**src/rtl/pipe_adder_pkg.sv**
```systemverilog
// rtl/pipe_adder_pkg.sv - default geometry and stage-count helper for pipe_adder
package pipe_adder_pkg;

    localparam int DEFAULT_WIDTH = 16;
    localparam int DEFAULT_SEG   = 4;

    function automatic int calc_stages(input int width, input int seg);
        return width / seg;
    endfunction

endpackage

```
**src/rtl/pipe_adder_seg.sv**
```systemverilog
// rtl/pipe_adder_seg.sv - one SEG-bit carry segment used by every pipe_adder stage
module adder_seg #(
    parameter int SEG = 4
) (
    input  logic [SEG-1:0] i_a,
    input  logic [SEG-1:0] i_b,
    input  logic           i_ci,
    output logic [SEG-1:0] o_s,
    output logic           o_co,
    output logic           o_ov
);

    logic [SEG:0] w_sum;

    assign w_sum = {1'b0, i_a} + {1'b0, i_b} + {{SEG{1'b0}}, i_ci};
    assign o_s   = w_sum[SEG-1:0];
    assign o_co  = w_sum[SEG];
    // Signed overflow: operands agree in sign and the segment MSB disagrees with them.
    assign o_ov  = (i_a[SEG-1] ~^ i_b[SEG-1]) & (o_s[SEG-1] ^ i_a[SEG-1]);

endmodule

```
**src/rtl/pipe_adder.sv**
```systemverilog
// rtl/pipe_adder.sv - segmented carry-pipelined adder/subtractor with valid/ready flow control
module pipe_adder
    import pipe_adder_pkg::*;
#(
    parameter int WIDTH = DEFAULT_WIDTH,
    parameter int SEG   = DEFAULT_SEG
) (
    input  logic             clk,
    input  logic             rst_n,
    input  logic             in_valid,
    output logic             in_ready,
    input  logic [WIDTH-1:0] a,
    input  logic [WIDTH-1:0] b,
    input  logic             cin,
    input  logic             sub,
    output logic             out_valid,
    input  logic             out_ready,
    output logic [WIDTH-1:0] s,
    output logic             cout,
    output logic             ovf
);

    localparam int STAGES = calc_stages(WIDTH, SEG);

    if (WIDTH % SEG != 0) begin : g_bad_width
        $error("pipe_adder: WIDTH must be a multiple of SEG");
    end

    logic             r_vld [STAGES];
    logic [WIDTH-1:0] r_a   [STAGES];
    logic [WIDTH-1:0] r_b   [STAGES];
    logic [WIDTH-1:0] r_sum [STAGES];
    logic             r_c   [STAGES];
    logic             r_ovf;

    logic             w_en;
    logic             w_v_src   [STAGES];
    logic [WIDTH-1:0] w_a_src   [STAGES];
    logic [WIDTH-1:0] w_b_src   [STAGES];
    logic [WIDTH-1:0] w_sum_src [STAGES];
    logic             w_c_src   [STAGES];
    logic [WIDTH-1:0] w_sum_nxt [STAGES];
    logic [SEG-1:0]   w_seg_s   [STAGES];
    logic             w_seg_co  [STAGES];
    logic             w_seg_ov  [STAGES];

    assign w_en     = !r_vld[STAGES-1] || out_ready;
    assign in_ready = w_en;

    // Operands travel right-aligned so each stage always adds the low SEG bits;
    // finished segments enter the sum from the top and settle in place after STAGES shifts.
    always_comb begin
        w_v_src[0]   = in_valid;
        w_a_src[0]   = a;
        w_b_src[0]   = sub ? ~b : b;
        w_c_src[0]   = sub ? 1'b1 : cin;
        w_sum_src[0] = '0;
        for (int k = 1; k < STAGES; k++) begin
            w_v_src[k]   = r_vld[k-1];
            w_a_src[k]   = r_a[k-1];
            w_b_src[k]   = r_b[k-1];
            w_c_src[k]   = r_c[k-1];
            w_sum_src[k] = r_sum[k-1];
        end
        for (int k = 0; k < STAGES; k++) begin
            w_sum_nxt[k] = (w_sum_src[k] >> SEG) | (WIDTH'(w_seg_s[k]) << (WIDTH - SEG));
        end
    end

    for (genvar k = 0; k < STAGES; k++) begin : g_seg
        adder_seg #(.SEG(SEG)) u_seg (
            .i_a  (w_a_src[k][SEG-1:0]),
            .i_b  (w_b_src[k][SEG-1:0]),
            .i_ci (w_c_src[k]),
            .o_s  (w_seg_s[k]),
            .o_co (w_seg_co[k]),
            .o_ov (w_seg_ov[k])
        );
    end

    always_ff @(posedge clk or negedge rst_n) begin
        if (!rst_n) begin
            for (int k = 0; k < STAGES; k++) begin
                r_vld[k] <= 1'b0;
                r_a[k]   <= '0;
                r_b[k]   <= '0;
                r_sum[k] <= '0;
                r_c[k]   <= 1'b0;
            end
            r_ovf <= 1'b0;
        end else if (w_en) begin
            for (int k = 0; k < STAGES; k++) begin
                r_vld[k] <= w_v_src[k];
                r_a[k]   <= w_a_src[k] >> SEG;
                r_b[k]   <= w_b_src[k] >> SEG;
                r_sum[k] <= w_sum_nxt[k];
                r_c[k]   <= w_seg_co[k];
            end
            r_ovf <= w_seg_ov[STAGES-1];
        end
    end

    assign out_valid = r_vld[STAGES-1];
    assign s         = r_sum[STAGES-1];
    assign cout      = r_c[STAGES-1];
    assign ovf       = r_ovf;

endmodule

```
**config.mk**
```make
export PLATFORM = asap7
export DESIGN_NAME = pipe_adder
export DESIGN_NICKNAME = d
export VERILOG_FILES = /design/src/rtl/pipe_adder_pkg.sv /design/src/rtl/pipe_adder_seg.sv /design/src/rtl/pipe_adder.sv
export SDC_FILE = /design/constraint.sdc
export NUM_CORES = 1
export LEC_CHECK = 0
export ABC_AREA = 1
export BUFFER_PORTS_ARGS = -buffer_cell BUFx3_ASAP7_75t_R
export CORE_MARGIN = 3
export CORE_UTILIZATION = 40
export CORNER = BC
export DETAILED_ROUTE_END_ITERATION = 16
export PLACE_DENSITY_LB_ADDON = 0.3
export SYNTH_ARGS = -nofsm -noshare
export SYNTH_HDL_FRONTEND = slang
export SYNTH_SLANG_ARGS = --single-unit
```
**constraint.sdc**
```tcl
# times in ps, capacitances in fF
create_clock -name clk -period 273 [get_ports clk]
set_clock_uncertainty 20 [all_clocks]
set_input_delay 13.65 -clock clk [delete_from_list [all_inputs] [get_ports clk]]
set_output_delay 13.65 -clock clk [all_outputs]
set_load 2 [all_outputs]
```
Word level (Yosys, flattened, before mapping)
Cells that the tools add are included.
{ "word_totals": {"register_bits": 109, "latchBits": 0, "mem_bits_rw": 0, "mem_bits_ro": 0, "inputBits": 38, "output_inout_bits": 20, "memories": 0} }
{ "classes": {"add_sub_neg": 8, "mul": 0, "n_div": 0, "order_cmp": 0, "eq_ne": 0, "n_shift": 0, "muxes": 2, "bitwise": 7, "n_reduce_logical": 2} }
{ "op_table": {"columns": ["op", "count"], "rows": [
  ["$or A12 B16 Y16", 3],
  ["$add A4 B4 Y5", 4],
  ["$add A5 B1 Y5", 4],
  ["$mux W16", 1],
  ["$not A16 Y16", 1],
  ["$and A1 B1 Y1", 1],
  ["$logic_not A1 Y1", 1],
  ["$logic_or A1 B1 Y1", 1],
  ["$mux W1", 1],
  ["$xnor A1 B1 Y1", 1],
  ["$xor A1 B1 Y1", 1]
]} }

Longest topological paths before layout
Gate-level depths: netlist of run 1.
{ "depth": {"ltp_word": 4, "depth_mapped": 9, "ltp_nobuf": 9} }

Modules after synthesis
Synthesis of run 1 repeated with hierarchy kept, for this count alone.
{ "unflattened": {"hier_cells": 556, "area_unflattened_um2": 79.607} }
{ "by_module_without_submodules": {"columns": ["mod", "n_inst", "cells_each", "area_per_inst_um2"], "rows": [
  ["pipe_adder", 1, 428, 67.301],
  ["adder_seg", 4, 32, 3.076]
]} }

Worst setup path after synthesis of run 1
Ideal clock, no wire load.
{ "synth_path": {"path_kind": "register -> register", "start": "register r_c[1] in the netlist's numbering", "end": "register r_sum (netlist bit s[15])", "t_arrival_ps": 189.3, "setup_slack_ps": 48.9, "stages_incl_launch_ff": 10, "n_path_buf": 0, "synth_period_minus_slack_ps": 224.1, "cell_sequence": "DFFASRHQNx1 INVx1 FAx1 INVx1 OA21x2 OAI21x1 INVx1 FAx1 NOR2x1 AO21x1"} }
{ "synth_between": {"elab_chain_len": 2} }
{ "synth_lines": {"columns": ["item", "line_no", "rtl"], "rows": [
  ["start, declared", "pipe_adder.sv:33", "logic r_c [STAGES];"],
  ["start signal, assigned by index", "pipe_adder.sv:97", "r_c[k] <= w_seg_co[k];"],
  ["$add A5 B1 Y5", "pipe_adder_seg.sv:15", "assign w_sum = {1'b0, i_a} + {1'b0, i_b} + {{SEG{1'b0}}, i_ci};"],
  ["$or A12 B16 Y16", "pipe_adder.sv:66", "w_sum_nxt[k] = (w_sum_src[k] >> SEG) | (WIDTH'(w_seg_s[k]) << (WIDTH - SEG));"],
  ["end signal, assigned by index", "pipe_adder.sv:96", "r_sum[k] <= w_sum_nxt[k];"],
  ["end, declared", "pipe_adder.sv:32", "logic [WIDTH-1:0] r_sum [STAGES];"]
]} }
Every way passes these cells.
A chain may end at the register's enable or synchronous reset.

Final worst setup path of run 1
{ "layout_path": {"start": "register r_vld (netlist bit out_valid)", "end": "output port in_ready"} }
{ "layout_between": {"elab_chain_len": 2} }
{ "layout_lines": {"columns": ["item", "line_no", "rtl"], "rows": [
  ["start, declared", "pipe_adder.sv:29", "logic r_vld [STAGES];"],
  ["start signal, assigned by index", "pipe_adder.sv:93", "r_vld[k] <= w_v_src[k];"],
  ["$logic_not A1 Y1", "pipe_adder.sv:47", "assign w_en = !r_vld[STAGES-1] || out_ready;"],
  ["$logic_or A1 B1 Y1", "pipe_adder.sv:47", null],
  ["end, declared", "pipe_adder.sv:11", "output logic in_ready,"]
]} }
Every way passes these cells.

==> results of run 1 <==
## worst max-delay path: cells and delay by family (launching register included)
family	cells	cell delay, ps
DFF	1	50
buffers and inverters	3	83
and+or+nand+nor	1	15
## worst paths after layout
kind / startpoint / to / slack [ps] / cells after the start
max: out_valid / in_ready / 25 / 4
min: a[8] / r_a[52] / 2 / 6
max reg2reg: r_c[1] / s[15] / 33 / 9
min reg2reg: r_vld[1] / out_valid / 18 / 1
max in group asynchronous: rst_n / r_b[53] / 176 / 5
min in group asynchronous: rst_n / r_sum[28] / 4 / 6
## final cells by class
cell class                 count  area, um^2  area share (%)
sequential                    97        36.8            41.0
clock buffer                  15        2.14            2.39
inverter                      51        2.26            2.52
timing repair buffer         187        14.8            16.5
tie                           97        4.24            4.73
tap                           94        2.74            3.05
multi-input combinational    253        26.7            29.8
## flip-flops by register name, indices dropped and copies added (netlist names)
register	flops
r_a	24
s	16
r_sum	24
r_b	24
r_vld	3
out_valid	1
r_c	3
cout	1
ovf	1
## metal layers
metal	global-route usage [%]	share of wire, %
M2	9.62	38
M4	2.01	10
M6	0	0
M3	8.05	47
M7	0	0
M5	2.04	4.8
## per-stage QoR
step	setup slack [ps]	utilization, %
floorplan	48.9	-
global placement	41.2	47.4
detailed placement	36.9	47.4
CTS	25.0	54.1
global route	14.2	54.1
finish	25.4	54.1
## synthesized netlist by cell type, drive strengths merged
library cell	number
AND2	15
AO21	94
AOI21	4
AOI22	2
BUF	40
DFFASRHQN	97
FA	11
INV	51
MAJ	2
NAND2	6
NAND3	1
NOR2	59
OA21	4
OA211	1
OAI21	28
TIEHI	1
XNOR2	3
XOR2	23
## power breakdown
group          leakage (nW)  total [mW]  internal, mW  switching [mW]
logic                  27.6        1.20         0.615           0.580
clock network          1.83       0.371         0.202           0.169
registers              11.3        1.04         0.870           0.173
## timing repair
| item | in CTS | in global routing |
|---|---|---|
| hold buffers | 124 | 0 |
| setup buffers | 0 | 0 |
| resized for setup | 0 | 0 |
| endpoints found under the hold margin | 93 | 0 |
## cell families after synthesis
| family | count (synthesis) | synth area share (%) |
|---|---|---|
| and+or+nand+nor | 81 | 10.5 |
| adders and majority gates | 13 | 3.64 |
| AOI/OAI and AO/OA | 133 | 18.6 |
| xor gates and xnor gates | 26 | 6.14 |
| DFF | 97 | 53.4 |
| buffers and inverters | 91 | 7.77 |
| other | 1 | 0.0635 |
==> metrics.yaml, run 1 <==
netlist_area_um2: 68.9
min_period_ps: 248
ir_worst_vdd_uv: 6190
cts_root_buf: "BUFx4"
yosys_warnings: 1
hpwl_um: 878
timing.final.crit_share_pct: 90.7
wl_m2_um: 482
finalHoldViolCount: 0
cp.arrival_ps: 214
final_antenna_net_count: 0
dr_wl_m3_um: 592
wl_um: 1270
synth_top_area_share_pct: 53.4
fin_area_um2: 89.7
start_kind: "flip-flop"
hold_class: "in -> reg"
clk_latency_ps: 49
cts_made_buffers: 9
worst_pin_slew_ps: 176
drc: 0
htreeDepth: 3
cp_cell_sequence: "NOR2x2 -> INVx3 -> BUFx6f -> BUFx3"
final_cells: 794
cpMaxStageDelayCell: "DFFASRHQNx1"
final_common_cell: "BUFx2"
die_area_um2: 366
grt_overflow: 0
dp_cells: 655
dpl_cell_area_um2: 78.6
core_um2: 166
drtPass1Iterations: 4
fp-row-count: 47
ys_types: 25
cp_max_fo: 32
syn_avg_cell_area_um2: 0.156
num_vias: 4440
ios: 58
cts.reportedPaths.clkPinSlew_ps: 21
fin_nets: 745
slew_viol_final: 0
yosys.area.top_type: "DFFASRHQNx1"
cp-end-kind: "primary output"
grt_max_degree: 70
finalSetupTns_ps: 0
gp_congestion: 0.510
grt_pass1_vias: 4248
cts_tree: "done"
dr_wl_m4_um: 128
cpPeakStageDelay_ps: 50
post_drt_wl_per_cell_um: 1.59
slew_headroom_pct: 45.0
clock-sinks: 97
fmax_mhz: 4040
synth-seq-cells: 97
via_per_inst: 5.59
mostFrequentLayoutCells: "BUFx2, DFFASRHQNx1, TIEHIx1"
status: "complete, no violations"
portBuffers: 57
track_usage_pct: 4.41
drive_above_1_share_pct: 35.6
cap_violations: 0
power_leakage_nw: 40.6
crit_required_ps: 239
die_y_um: 19.1
fin_total_pwr_mw: 2.61
timing.hold.ws_ps: 1.83
synthCells: 442
drt_iter0_drc: 132
setup_viol_count_final: 0
fp.dieW_um: 19.1
p_per_area_mw_per_mm2: 29100
rsz0062_at_grt: "false"
grt_first_pass_wirelength_um: 2100
clockBufferDepth: 2
fillers: 891
ys_seq_area_share_pct: 53.4
start_util_pct: 41.6
yosys-top-cells-area: "DFFASRHQNx1, AO21x1, NOR2x1, OAI21x1, XOR2x2"
diodes: 0
areaGrowthSynthToFinish_pct: 30.2
critical_path_class: "reg -> out"
No activity file was read; power rests on OpenSTA's default activity.
==> run 2: changes to the inputs <==
--- a/config.mk
+++ b/config.mk
@@ -5,7 +5,6 @@
 export SDC_FILE = /design/constraint.sdc
 export NUM_CORES = 1
 export LEC_CHECK = 0
-export ABC_AREA = 1
 export BUFFER_PORTS_ARGS = -buffer_cell BUFx3_ASAP7_75t_R
 export CORE_MARGIN = 3
 export CORE_UTILIZATION = 40
==> metrics.yaml, run 2 <==
status: "complete, no violations"
core_um2: 166
synth_ff_type: "DFFASRHQNx1"
ir_worst_vdd_uv: 7590
ys_types: 25
yosys-top-cells-area: "DFFASRHQNx1, AOI21x1, AND2x2, AO21x1, OA21x2"
cp_cell_sequence: "NOR2x1 -> INVx3 -> BUFx24 -> BUFx3"
wl_um: 1210
cts_resized: 0
drt_iter0_drc: 83
start_kind: "flip-flop"
hp-start: "a[6]"
grt_first_pass_wirelength_um: 2030
cpPeakStageDelay_ps: 47
worstReg2RegStart: "r_b[32]"
slew_headroom_pct: 50.8
final_common_cell: "BUFx2"
final_antenna_net_count: 0
syn_avg_cell_area_um2: 0.160
fp.dieW_um: 19.1
fin_total_pwr_mw: 2.51
finalSetupTns_ps: 0
clk_latency_ps: 49
hold_class: "in -> reg"
min_period_ps: 258
cts_tree: "done"
via_per_inst: 5.58
synth.most_common_cell: "DFFASRHQNx1"
finalHoldViolCount: 0
die_area_um2: 365
dpl_cell_area_um2: 78.9
synth_top_area_share_pct: 53.6
portBuffers: 57
htreeDepth: 3
worst_pin_slew_ps: 157
cp.arrival_ps: 224
critical_path_class: "reg -> out"
synthTopCellsByCount: "DFFASRHQNx1, AND2x2, INVx1"
cp-end-kind: "primary output"
synthCells: 429
cts.reportedPaths.clkPinSlew_ps: 23
regArea_um2: 36.8
cts_made_buffers: 9
timing.final.crit_share_pct: 94.4
die_y_um: 19.1
start_util_pct: 41.4
multi_input_area_um2: 27.0
netlist_area_um2: 68.6
gp_congestion: 0.528
yosys.area.top_type: "DFFASRHQNx1"
track_usage_pct: 4.19
top_regs: "r_a: 24 flops, r_b: 24 flops, r_sum: 24 flops"
drtPass1Iterations: 2
grt_pass1_vias: 4155
fin_nets: 727
clock-sinks: 97
p_per_area_mw_per_mm2: 28000
drive_above_1_share_pct: 44.8
drc: 0
ios: 58
post_drt_wl_per_cell_um: 1.56
hpwl_um: 857
grt_overflow: 0
synth-seq-cells: 97
num_vias: 4338
crit_path_start: "out_valid"
areaGrowthSynthToFinish_pct: 30.2
fmax_mhz: 3880
ys_seq_area_share_pct: 53.6
cp_max_fo: 61
cts_root_buf: "BUFx4"
setup_viol_count_final: 0
diodes: 0
cap_violations: 0
fp-row-count: 47
slew_viol_final: 0
crit_required_ps: 239
yosys_warnings: 1
grt_max_degree: 82
power_leakage_nw: 44.2
clockBufferDepth: 2
mostFrequentLayoutCells: "BUFx2, DFFASRHQNx1, TIEHIx1"
rsz0062_at_grt: "false"
fin_area_um2: 89.3
cpMaxStageDelayCell: "DFFASRHQNx1"
synthArstFlopShare_pct: 100
fillers: 845
## run 2: power by group
part,internal [mW],leakage (nW),switching [mW]
combinational,0.622,31.1,0.510
clock,0.156,1.52,0.179
sequential,0.877,11.6,0.163
total,1.65,44.2,0.852
## run 2: kinds of logic after synthesis
logic type      Yosys count  synth area share (%)
buf+inv                  81                  7.01
compound gates          101                  15.3
xor+xnor                 25                  5.86
simple gates            105                  13.4
flops                    97                  53.6
other cells               1                0.0637
fa+ha+maj                19                  4.80
## run 2: worst max-delay path, delay by kind of cell, from the launching register on
kind                   cells  cell delay, ps
buffers and inverters      3              89
DFF                        1              47
and+or+nand+nor            1              16
## run 2: stage by stage
step	worst slack (ps)	util (%)	hold WS, ps	cells
floorplan	38.1	-	-23.3	525
finish	15.4	53.9	1.61	777
CTS	27.9	53.8	0.175	776
global placement	49.3	47.6	-3.10	644
detailed placement	44.6	47.6	-2.78	644
global route	5.14	53.9	1.03	777
## run 2: final cells by class
cell class                      count  area share (%)
Sequential cell                    97            41.2
Multi-Input combinational cell    250            30.2
Timing Repair Buffer              180            16.6
Tie cell                           97            4.75
Tap cell                           94            3.07
Inverter                           43            2.15
Clock buffer                       13            1.83
Clock inverter                      3           0.277
## run 2: path summary, 6_finish.rpt
check | endpoint | slack [ps] | cells after the start
worst max-delay path | in_ready | 15 | 4
worst min-delay path | r_a[50] | 2 | 6
worst max register to register | r_sum[31] | 44 | 8
worst min register to register | r_sum[20] | 17 | 1
max in group asynchronous | r_b[59] | 134 | 7
min in group asynchronous | s[14] | 5 | 6
## run 2: routing by layer
layer	routed length, um	track usage, %	up-vias
M4	133	2.30	31
M5	43	1.43	0
M1	-	-	1705
M7	0	0	-
M6	0	0	0
M3	573	7.88	173
M2	461	8.95	2429
## run 2: repair_timing
| item | CTS | global route |
|---|---|---|
| setup buffers | 0 | 0 |
| endpoints found under the hold margin | 133 | 1 |
| hold buffers | 116 | 1 |
==> run 3: changes to the inputs <==
--- a/config.mk
+++ b/config.mk
@@ -7,7 +7,7 @@
 export LEC_CHECK = 0
 export BUFFER_PORTS_ARGS = -buffer_cell BUFx3_ASAP7_75t_R
 export CORE_MARGIN = 3
-export CORE_UTILIZATION = 40
+export CORE_UTILIZATION = 45
 export CORNER = BC
 export DETAILED_ROUTE_END_ITERATION = 16
 export PLACE_DENSITY_LB_ADDON = 0.3
==> metrics.yaml, run 3 (same netlist as run 2, synthesis figures left out) <==
drtPass1Iterations: 3
postLayoutCoreUtil_pct: 60.8
ios: 58
wl_um: 1200
regArea_um2: 36.8
setup_viol_count_final: 0
grt_max_degree: 49
fmax_mhz: 3890
dpl_cell_area_um2: 78.8
track_usage_pct: 4.52
status: "complete, no violations"
slew_viol_final: 0
hold_class: "in -> reg"
cts_made_buffers: 9
crit_path_start: "out_valid"
via_per_inst: 5.58
timing.hold.ws_ps: 2.52
min_period_ps: 257
rsz0062_at_grt: "false"
start_kind: "flip-flop"
drc: 0
finalHoldViolCount: 0
cts_tree: "done"
top_regs: "r_a: 24 flops, r_b: 24 flops, r_sum: 24 flops"
start_util_pct: 46.9
worst_pin_slew_ps: 138
core_um2: 146
cp_max_fo: 38
final_antenna_net_count: 0
worstReg2RegStart: "r_b[32]"
fin_total_pwr_mw: 2.49
clk_latency_ps: 49
multi_input_area_um2: 27.0
die_y_um: 18.3
ir_worst_vdd_uv: 6400
hpwl_um: 862
slew_headroom_pct: 56.8
post-place-ws_ps: 45.6
drive_above_1_share_pct: 44.7
timing.final.crit_share_pct: 94.1
die_area_um2: 337
critical_path_class: "reg -> out"
cp-end-kind: "primary output"
cpPeakStageDelay_ps: 48
num_vias: 4295
grt_overflow: 0
cap_violations: 0
dp_cells: 642
grt_pass1_vias: 4222
cts.reportedPaths.clkPinSlew_ps: 21
drt_iter0_drc: 122
cp_cell_sequence: "NOR2x1 -> INVx4 -> BUFx24 -> BUFx3"
crit_required_ps: 239
gp_congestion: 0.523
final_cells: 770
areaGrowthSynthToFinish_pct: 29.5
fin_nets: 726
grt_first_pass_wirelength_um: 2030
htreeDepth: 3
cp.arrival_ps: 223
clock-sinks: 97
fin_area_um2: 88.9
setup_ws_ps: 16.2
diodes: 0
fp.dieW_um: 18.3
mostFrequentLayoutCells: "BUFx2, DFFASRHQNx1, TIEHIx1"
p_per_area_mw_per_mm2: 28100
clockBufferDepth: 2
cts_root_buf: "BUFx4"
final_common_cell: "BUFx2"
portBuffers: 57
fillers: 725
finalSetupTns_ps: 0
post_drt_wl_per_cell_um: 1.56
cpMaxStageDelayCell: "DFFASRHQNx1"
power_leakage_nw: 43.9
hp-start: "sub"
fp-row-count: 44
==> run 3: cell types whose count changed in the layout (fill, tap and decap cells not counted) <==
cell    delta
BUFx3      +4
INVx4      +1
BUFx2      -5
INVx3      -1
BUFx6f     +1
BUFx24     -1
==> run 3: power by group <==
| group | leakage [nW] | switching (mW) | total, mW | internal (mW) |
|---|---|---|---|---|
| clock | 1.52 | 0.175 | 0.330 | 0.156 |
| sequential | 11.6 | 0.164 | 1.04 | 0.877 |
| combinational | 30.8 | 0.512 | 1.12 | 0.611 |
| total | 43.9 | 0.851 | 2.49 | 1.64 |
==> run 3: final cells by class <==
class / count / area share, %
multi-input combinational: 250 / 30.4
timing repair buffer: 179 / 16.3
clock inverter: 3 / 0.279
inverter: 43 / 2.18
clock buffer: 13 / 1.84
tap: 88 / 2.89
sequential: 97 / 41.4
tie: 97 / 4.77
==> run 3: final timing paths <==
| path | endpoint | slack (ps) | depth (start not counted) |
|---|---|---|---|
| max in group asynchronous | r_a[36] | 180 | 6 |
| min | r_sum[62] | 3 | 4 |
| max | in_ready | 16 | 4 |
| min in group asynchronous | r_b[53] | 12 | 7 |
| min reg2reg | out_valid | 18 | 1 |
| max reg2reg | r_sum[31] | 44 | 8 |
==> run 3: repair_timing <==
item | CTS | global route
hold endpoints to repair | 91 | 0
hold buffers | 112 | 0
setup buffers | 0 | 0
endpoints found under the setup margin | 0 | 1
gates resized for setup | 0 | 1
==> run 3: per-layer routing <==
layer | GRT usage (%) | up-vias | part of all wire (%) | wire length [um]
M7 | 0 | - | 0 | 0
M6 | 0 | 0 | 0 | 0
M5 | 2.03 | 0 | 4.7 | 56
M4 | 2.22 | 36 | 12 | 139
M3 | 8.35 | 183 | 46 | 554
M2 | 9.64 | 2374 | 37 | 450
M1 | - | 1702 | - | -
==> run 3: worst max-delay path: cells and delay by family, from the launching register on <==
kind	cells	cell delay, ps
DFF	1	48
buffers and inverters	3	84
and+or+nand+nor	1	18
